--- src/rtl/t02_wb_pkg.sv ---
// Shared types for the register write-back block: load encodings, the per-load
// record kept in the load queue, and load data extension.
package t02_wb_pkg;

  localparam int WB_DATA_W = 32;

  typedef enum logic [2:0] {
    LB  = 3'b000,
    LH  = 3'b001,
    LW  = 3'b010,
    LBU = 3'b100,
    LHU = 3'b101
  } load_type_e;

  // Extension info per queued load; the destination index travels next to it
  // in the queue so its width can follow the top-level IDX_W parameter.
  typedef struct packed {
    logic [2:0] funct3;
    logic [1:0] byte_off;
  } lq_entry_t;

  function automatic logic [WB_DATA_W-1:0] extend(
    input logic [2:0]           funct3,
    input logic [1:0]           byteOff,
    input logic [WB_DATA_W-1:0] word
  );
    logic [7:0]  byteLane;
    logic [15:0] halfLane;
    byteLane = word[8*byteOff +: 8];
    halfLane = word[16*byteOff[1] +: 16];
    case (funct3)
      LB:      extend = {{24{byteLane[7]}}, byteLane};
      LH:      extend = {{16{halfLane[15]}}, halfLane};
      LBU:     extend = {24'h0, byteLane};
      LHU:     extend = {16'h0, halfLane};
      default: extend = word;
    endcase
  endfunction

endpackage

--- src/rtl/t02_load_queue.sv ---
// In-order FIFO of outstanding loads; reports which push/pop actually took
// effect so the owner can keep its scoreboard in step.
module t02_load_queue
  import t02_wb_pkg::*;
#(
  parameter int DEPTH = 4,
  parameter int WIDTH = 10
) (
  input  logic             clk_i,
  input  logic             rst_i,
  input  logic             push_i,
  input  logic             pop_i,
  input  logic [WIDTH-1:0] data_i,
  output logic             pushed_o,
  output logic             popped_o,
  output logic             full_o,
  output logic             empty_o,
  output logic [WIDTH-1:0] head_o
);

  localparam int PTR_W = $clog2(DEPTH);

  logic [WIDTH-1:0] mem_q [DEPTH];
  logic [PTR_W-1:0] wrPtr_q;
  logic [PTR_W-1:0] rdPtr_q;
  logic [PTR_W:0]   count_q;

  assign empty_o  = (count_q == '0);
  assign full_o   = (count_q == (PTR_W+1)'(DEPTH));
  assign popped_o = pop_i && !empty_o;
  // A full queue still accepts a push when the head leaves in the same cycle.
  assign pushed_o = push_i && (!full_o || popped_o);
  assign head_o   = mem_q[rdPtr_q];

  always_ff @(posedge clk_i) begin
    if (pushed_o) begin
      mem_q[wrPtr_q] <= data_i;
    end
  end

  always_ff @(posedge clk_i or posedge rst_i) begin
    if (rst_i) begin
      wrPtr_q <= '0;
      rdPtr_q <= '0;
      count_q <= '0;
    end else begin
      if (pushed_o) wrPtr_q <= wrPtr_q + 1'b1;
      if (popped_o) rdPtr_q <= rdPtr_q + 1'b1;
      case ({pushed_o, popped_o})
        2'b10:   count_q <= count_q + 1'b1;
        2'b01:   count_q <= count_q - 1'b1;
        default: count_q <= count_q;
      endcase
    end
  end

endmodule

--- src/rtl/t02_reg_writeback.sv ---
// Sole writer of the register file: merges ALU results with in-order load
// returns, tracks pending load destinations and raises decode stalls.
module t02_reg_writeback
  import t02_wb_pkg::*;
#(
  parameter int DATA_W   = 32,
  parameter int IDX_W    = 5,
  parameter int LQ_DEPTH = 4
) (
  input  logic              clk,
  input  logic              RST,
  input  logic              alu_valid,
  input  logic [IDX_W-1:0]  alu_rd,
  input  logic [DATA_W-1:0] alu_data,
  output logic              alu_ready,
  input  logic              ld_issue,
  input  logic [IDX_W-1:0]  ld_rd,
  input  logic [2:0]        ld_funct3,
  input  logic [1:0]        ld_byte_off,
  output logic              ld_full,
  input  logic              mem_ack,
  input  logic [DATA_W-1:0] mem_rdata,
  input  logic [IDX_W-1:0]  rs1,
  input  logic [IDX_W-1:0]  rs2,
  output logic              stall_rs1,
  output logic              stall_rs2,
  output logic              rf_reg_write,
  output logic [IDX_W-1:0]  rf_write_index,
  output logic [DATA_W-1:0] rf_write_data,
  output logic              proto_err
);

  localparam int NREG    = 2**IDX_W;
  localparam int CNT_W   = $clog2(LQ_DEPTH+1);
  localparam int ENTRY_W = IDX_W + $bits(lq_entry_t);

  logic [ENTRY_W-1:0] pushEntry;
  logic [ENTRY_W-1:0] headEntry;
  logic [IDX_W-1:0]   headRd;
  lq_entry_t          headInfo;
  logic               lqPushed;
  logic               lqPopped;
  logic               lqFull;
  logic               lqEmpty;
  logic               aluFire;

  logic [CNT_W-1:0]  pending_q [NREG];
  logic [NREG-1:0]   incVec;
  logic [NREG-1:0]   decVec;

  logic              rfRegWrite_q, rfRegWrite_d;
  logic [IDX_W-1:0]  rfWriteIndex_q, rfWriteIndex_d;
  logic [DATA_W-1:0] rfWriteData_q, rfWriteData_d;
  logic              protoErr_q, protoErr_d;

  assign pushEntry          = {ld_rd, ld_funct3, ld_byte_off};
  assign {headRd, headInfo} = headEntry;

  t02_load_queue #(
    .DEPTH (LQ_DEPTH),
    .WIDTH (ENTRY_W)
  ) u_load_queue (
    .clk_i    (clk),
    .rst_i    (RST),
    .push_i   (ld_issue),
    .pop_i    (mem_ack),
    .data_i   (pushEntry),
    .pushed_o (lqPushed),
    .popped_o (lqPopped),
    .full_o   (lqFull),
    .empty_o  (lqEmpty),
    .head_o   (headEntry)
  );

  assign ld_full = lqFull;

  // Memory owns the write port whenever it acks; an ALU result targeting a
  // register with a load still in flight would be overwritten out of order.
  assign alu_ready = !mem_ack && !((pending_q[alu_rd] != '0) && (alu_rd != '0));
  assign aluFire   = alu_valid && alu_ready;

  always_comb begin
    rfRegWrite_d   = 1'b0;
    rfWriteIndex_d = alu_rd;
    rfWriteData_d  = alu_data;
    if (lqPopped) begin
      rfRegWrite_d   = (headRd != '0);
      rfWriteIndex_d = headRd;
      rfWriteData_d  = extend(headInfo.funct3, headInfo.byte_off, mem_rdata);
    end else if (aluFire) begin
      rfRegWrite_d   = (alu_rd != '0);
    end
  end

  assign protoErr_d = protoErr_q || (mem_ack && lqEmpty) || (ld_issue && lqFull && !mem_ack);

  always_ff @(posedge clk or posedge RST) begin
    if (RST) begin
      rfRegWrite_q   <= 1'b0;
      rfWriteIndex_q <= '0;
      rfWriteData_q  <= '0;
      protoErr_q     <= 1'b0;
    end else begin
      rfRegWrite_q   <= rfRegWrite_d;
      rfWriteIndex_q <= rfWriteIndex_d;
      rfWriteData_q  <= rfWriteData_d;
      protoErr_q     <= protoErr_d;
    end
  end

  always_comb begin
    incVec = '0;
    decVec = '0;
    if (lqPushed) incVec[ld_rd]  = 1'b1;
    if (lqPopped) decVec[headRd] = 1'b1;
  end

  // A push and pop to the same register in one cycle leave its count alone.
  always_ff @(posedge clk or posedge RST) begin
    if (RST) begin
      for (int i = 0; i < NREG; i++) pending_q[i] <= '0;
    end else begin
      for (int i = 0; i < NREG; i++) begin
        if (incVec[i] && !decVec[i]) begin
          pending_q[i] <= pending_q[i] + CNT_W'(1);
        end else if (!incVec[i] && decVec[i]) begin
          pending_q[i] <= pending_q[i] - CNT_W'(1);
        end
      end
    end
  end

  assign stall_rs1 = (rs1 != '0) &&
                     ((pending_q[rs1] != '0) || (rfRegWrite_q && (rfWriteIndex_q == rs1)));
  assign stall_rs2 = (rs2 != '0) &&
                     ((pending_q[rs2] != '0) || (rfRegWrite_q && (rfWriteIndex_q == rs2)));

  assign rf_reg_write   = rfRegWrite_q;
  assign rf_write_index = rfWriteIndex_q;
  assign rf_write_data  = rfWriteData_q;
  assign proto_err      = protoErr_q;

endmodule

--- config.mk ---
export PLATFORM = ihp-sg13g2
export DESIGN_NAME = t02_reg_writeback
export DESIGN_NICKNAME = d
export VERILOG_FILES = /design/src/rtl/t02_wb_pkg.sv /design/src/rtl/t02_load_queue.sv /design/src/rtl/t02_reg_writeback.sv
export SDC_FILE = /design/constraint.sdc
export NUM_CORES = 1
export LEC_CHECK = 0
export ABC_AREA = 1
export BUFFER_PORTS_ARGS = -buffer_cell sg13g2_buf_2
export CAP_MARGIN = 30
export CELL_PAD_IN_SITES_DETAIL_PLACEMENT = 0
export CELL_PAD_IN_SITES_GLOBAL_PLACEMENT = 1
export CORE_ASPECT_RATIO = 1.25
export CORE_MARGIN = 24
export CORE_UTILIZATION = 46
export DETAILED_ROUTE_END_ITERATION = 6
export GPL_TIMING_DRIVEN = 0
export PLACE_DENSITY = 0.89
export SETUP_SLACK_MARGIN = 0.15
export SLEW_MARGIN = 20
export SYNTH_ARGS = -nofsm -noshare
export SYNTH_HDL_FRONTEND = slang
export SYNTH_SLANG_ARGS = --single-unit
--- constraint.sdc ---
create_clock -name clk -period 4.2 [get_ports clk]
set_input_delay 0.84 -clock clk [delete_from_list [all_inputs] [get_ports clk]]
set_output_delay 0.84 -clock clk [all_outputs]
set_load 0.01 [all_outputs]
* Word-level counts from Yosys, hierarchy flattened
Memory sizes are Yosys's and may differ from the RTL's.
Cells that the tools add are included.
** Word-level totals
- Register bits after elaboration :: 142
- Latch bits :: 0
- Memory bits (writable) :: 40
- Memory bits (read-only) :: 0
- Input bits :: 94
- Word-level logic and storage cells :: 408
- Memories :: 1
** Memory list
- u_load_queue.mem_q :: words 4, width 10, read ports 1, clocked after Yosys merged registers in 0, wr ports 1, line t02_load_queue.sv:23 : logic [WIDTH-1:0] mem_q [DEPTH];
** Operators by class
- Add/sub/neg operators :: 68
- $mul :: 0
- Div/mod/pow operators :: 0
- $lt $le $gt $ge :: 7
- Eq/ne operators :: 8
- Shifts and indexed selects :: 2
- Multiplexer cells :: 87
- Bitwise operators :: 3
- Reduce and logical (&&, ||, !) cells :: 193
** Operator list (number)
- $mux 3 :: 70
- $pmux 32 s4 :: 1
- $add 3x1->3 const B :: 33
- $sub 3x1->3 const B :: 33
- $mux 32 :: 3
- $logic_and 1x1->1 :: 78
- $logic_not 1->1 :: 68
- $reduce_bool 2->1 :: 33
- $bmux 3 s5 :: 3
- $shiftx 32x6->16 :: 1
- $shiftx 32x6->8 :: 1
- $reduce_bool 5->1 :: 4
- $ge 6x6->1 const B :: 3
- $not 5->6 :: 3
- $lt 5x6->1 const B :: 2
- $demux 1 s5 :: 2
- $eq 5x5->1 :: 2
- $ge 5x1->1 const B :: 2
- $eq 3x3->1 const B :: 3
- $reduce_bool 3->1 :: 3
- $logic_not 3->1 :: 2
- $mux 1 :: 6
- $pmux 3 s2 :: 1
- $logic_or 1x1->1 :: 5
- 5 further kinds :: 6

* Depth between registers and ports, before layout
- Depth in word-level cells :: 11
- Mapped depth :: 16
- Depth with buffers taken out :: 14

* By module
A second synthesis with hierarchy kept.
** Unflattened totals
- Cell total of the unflattened synthesis :: 1384
- Area total of the unflattened synthesis :: 19745.8 um2
** Modules (own cells, without submodules)
- t02_reg_writeback :: instances 1, cells an instance 1140, area each 15756.3 um2
- t02_load_queue :: instances 1, cells an instance 244, area each 3989.5 um2

* Worst setup path after synthesis
OpenSTA, ideal clock, no wires.
- Path type :: input to output
- From :: input port rs1[1]
- To :: output port stall_rs1
- Arrival time :: 1.658 ns
- Required time :: 3.360 ns
- Setup slack :: 1.702 ns
- Stages on the path :: 10
- Path buffers :: 2
- Cell sequence :: buf_1 > nor2b_1 > buf_1 > nor2b_1 > nor3_1 > nand3_1 > a21o_1 > nand3b_1 > nor2_1 > nor2b_1
** On the way
- Longest elaborated chain between the ends :: 7
- Elaborated cells between the ends (all ways) :: 10
- Those cells by class :: eq/ne: 1; mux: 3; bitwise: 1; reduce/logical: 5
** RTL lines
- from (decl) :: line t02_reg_writeback.sv:23 : input logic [IDX_W-1:0] rs1,
- $not 5->6 (not written as such) :: line t02_reg_writeback.sv:134 : ((pending_q[rs1] != '0) || (rfRegWrite_q && (rfWriteIndex_q == rs1)));
- $bmux 3 s5 :: line t02_reg_writeback.sv:134
- $mux 3 (not written as such) (2 in series) :: line t02_reg_writeback.sv:134
- $reduce_bool 3->1 :: line t02_reg_writeback.sv:134
- $logic_or 1x1->1 :: line t02_reg_writeback.sv:134
- $logic_and 1x1->1 (*) :: line t02_reg_writeback.sv:133 : assign stall_rs1 = (rs1 != '0) &&
- to (decl) :: line t02_reg_writeback.sv:25 : output logic stall_rs1,
Mark *: on every way between the ends. The rest lies on a longest branch, timed or not. The select of a mux whose other input is x is not followed.

* Final worst setup path
- From :: input port alu_rd[0]
- To :: output port alu_ready
** On the way
- Longest elaborated chain between the ends :: 8
- Elaborated cells between the ends (all ways) :: 9
- Those cells by class :: mux: 3; bitwise: 1; reduce/logical: 5
** RTL lines
- from (decl) :: line t02_reg_writeback.sv:13 : input logic [IDX_W-1:0] alu_rd,
- $not 5->6 (not written as such) :: line t02_reg_writeback.sv:79 : assign alu_ready = !mem_ack && !((pending_q[alu_rd] != '0) && (alu_rd != '0));
- $bmux 3 s5 :: line t02_reg_writeback.sv:79
- $mux 3 (not written as such) (2 in series) :: line t02_reg_writeback.sv:79
- $reduce_bool 3->1 :: line t02_reg_writeback.sv:79
- $logic_and 1x1->1 (*) :: line t02_reg_writeback.sv:79
- $logic_not 1->1 (*) :: line t02_reg_writeback.sv:79
- $logic_and 1x1->1 (*) :: line t02_reg_writeback.sv:79
- to (decl) :: line t02_reg_writeback.sv:15 : output logic alu_ready,
Marks and branches as above.

==> metrics.yaml <==
finalHoldViolCount: 0
die_y_um: 279
power.density_nw_per_um2: 345
worstSetupStartpointType: "primary input"
holdWs_ns: 0.274
relSlewSlack_pct: 82.3
taps: 0
num_antenna_cells: 0
finalCriticalPeriod_ns: 2.98
clockPowerShare_pct: 21.3
maxSlewViolCount: 0
synth_cell_types: 36
synthCells: 1389
clock_latency_ns: 0.37
yosysSeqAreaShare_pct: 45.2
start_util_pct: 47.0
coreArea_sq_um: 41900
syn2layout_area_growth_pct: 17.8
swShare_pct: 29.9
dr_wl_metal3_um: 20000
crit_arrival_ns: 2.14
hold_path.class: "flop to flop"
antenna_found_initial: 0
drive_gt1_share_pct: 15.9
vias: 10200
synth_top_cell_by_area: "dfrbpq_1"
placed_cell_area_sq_um: 21700
cts_buffers: 49
dr.first_iter.drc_count: 608
yosys_most_used_dff: "dfrbpq_1"
p_sw_mw: 2.39
crit_fanout: 8
outcome: "complete, but fails checks"
fmax_ghz: 0.335
metal2_length_um: 23600
cts_setup_buffers: 0
ys_ff_latch: 182
rsz0062_at_grt: "false"
stdcell_area_sq_um: 23200
grt_usage_pct: 9.42
critical_path_class: "primary input to output pin"
post-place-cells: 1624
die_area_sq_um: 65200
max_cap_viol_count: 0
num_rows: 60
drv_fanout: 1
utilization_pct: 55.4
finalWeightedCongestion: 0.590
root_buffer: "buf_8"
wl_per_cell_um: 27.5
clock-sinks: 182
seqPwrFrac_pct: 47.2
p_leak_nw: 1290
synth_area_leaders: "dfrbpq_1 45%, nand2_1 8.9%, xnor2_1 7.4%, a21oi_1 5.0%, inv_1 4.6%"
dieWidth_um: 233
dp_hpwl_um: 37000
routed-wl-metal4_um: 2670
worstPathRequired_ns: 3.36
yosysWarnings: 1
dr.pass1.iters: 5
syn_area_sq_um: 19700
yosysTopAreaCellShare_pct: 45.2
ctsResizeCount: 0
grt_pass1_wl_um: 70200
p_int_mw: 5.61
io_buffers: 131
syn_area_per_cell_sq_um: 14.2
skew_ns: 0.00650
io_pins: 137
ant_nets: 0
routed_wl_um: 46300
overflow: 0
grt_max_degree: 17
final_cells: 1683
drc: 0
htreeDepth: 5
ir_drop_v: 0.00618
first_global_vias: 10200
num-nets-final: 1769
timing.final.crit_share_pct: 71.0
cts-hold-fix-buffers: 0
drt-vias-per-instance: 6.08
setup_viol: 0
p_comb_share_pct: 31.6
crit_path_end_kind: "output pin"
cts_tree: "done"
failed_checks: "max-fanout violations"
worst_pin_slew_ns: 0.444
clkTransAtPathRegs_ns: 0.03
clk_path_buf_depth: 3
[path summary, 6_finish.rpt]
path | start | to | slack, ns | cells after the start
max | alu_rd[0] | alu_ready | 1.22 | 14
min | pending_q[68] | pending_q[68] | 0.27 | 1
max reg2reg | u_load_queue.rdPtr_q[0] | rf_write_data[22] | 1.62 | 17
min reg2reg | pending_q[68] | pending_q[68] | 0.27 | 1
max in group asynchronous | RST | pending_q[37] | 2.30 | 7
min in group asynchronous | RST | u_load_queue.rdPtr_q[0] | 1.03 | 4
[registers in the layout (all words and copies together), names as in the netlist]
register / flops
pending_q: 96
u_load_queue.mem_q: 40
rf_write_data: 32
rf_write_index: 5
u_load_queue.count_q: 3
u_load_queue.rdPtr_q: 2
u_load_queue.wrPtr_q: 2
proto_err: 1
rf_reg_write: 1
[power groups by stage]
stage	combinational, mW	sequential, mW	clock, mW
after detailed placement	2.50	3.79	0
after global placement	2.36	3.80	0
after CTS	2.51	3.78	1.72
after floorplan	1.68	3.78	0
final	2.53	3.78	1.70
after global routing	2.79	3.84	1.80
[cell usage in the layout, fill, tap and decap left out]
cell type / count
a21oi_1: 108
a22oi_1: 37
nor3_2: 4
nand4_1: 11
nand2_1: 242
xor2_1: 11
or2_1: 2
mux2_1: 6
and4_1: 1
o21ai_1: 74
inv_8: 1
nor2_2: 20
and2_1: 9
nand2b_1: 58
inv_1: 176
xnor2_1: 100
inv_4: 3
buf_8: 39
inv_2: 10
nand3_1: 76
nor2b_1: 17
a221oi_1: 13
buf_1: 92
a21oi_2: 5
nor2b_2: 4
and3_1: 1
buf_2: 134
buf_4: 5
nor2_1: 117
tiehi: 40
nor4_1: 2
nand2_2: 27
dfrbpq_1: 182
nor3_1: 24
buf_16: 16
a21o_1: 3
nand3b_1: 13
[per-stage QoR]
stage / worst slack, ns / TNS (ns) / power (mW)
after detailed placement: 1.28 / 0 / 6.30
after global routing: 1.09 / 0 / 8.43
after CTS: 1.26 / 0 / 8.02
after global placement: -0.314 / -32.44 / 6.16
final: 1.22 / 0 / 8.01
after floorplan: 0.730 / 0 / 5.45
[area by class of cell]
cell class	count	area, sq um
inverter	180	1030
multi-input combinational	985	9330
clock inverter	10	54.4
clock buffer	49	1500
tie	40	290
buffer	41	437
timing repair buffer	196	1660
fill	2430	18700
sequential	182	8920
[critical path, cell delays in order]
cell and delay [ns]:
buf_1 0.06, buf_1 0.14, inv_1 0.14, nand2_1 0.23, nor2_1 0.10, nor2_1 0.05
nand3_1 0.04, nand2_1 0.07, nand2_1 0.05, nand2_1 0.06, nand2_1 0.04, nand3_1 0.10
and2_1 0.12, buf_2 0.09
[layer usage]
metal   part of all wire [%]  up-vias  track usage, %
Metal3                    43      353            14.4
Metal1                     -     5153               -
Metal5                  0.11        -               0
Metal4                   5.8       11           0.600
Metal2                    51     4708            23.8
[logic make-up (layout without fill, tap and decap cells)]
group | count (synthesis) | after routing | synth area share [%]
mux | 6 | 6 | 0.552
compound gates | 240 | 240 | 11.9
simple gates | 628 | 628 | 26.7
buf+inv | 221 | 476 | 7.43
other cells | 1 | 40 | 0.0368
flops | 182 | 182 | 45.2
xor+xnor | 111 | 111 | 8.17
[cells in the mapped netlist (9+ instances only)]
cell,count
nor3_1,24
dfrbpq_1,182
nor2_1,117
nand2_2,27
inv_1,166
nand3b_1,13
nand4_1,11
nor2_2,20
nand2_1,242
a21oi_1,108
a22oi_1,37
nand2b_1,58
o21ai_1,74
xnor2_1,100
buf_1,27
nand3_1,76
a221oi_1,13
xor2_1,11
inv_2,10
nor2b_1,17
and2_1,9
(Power assumes the default switching activity.)
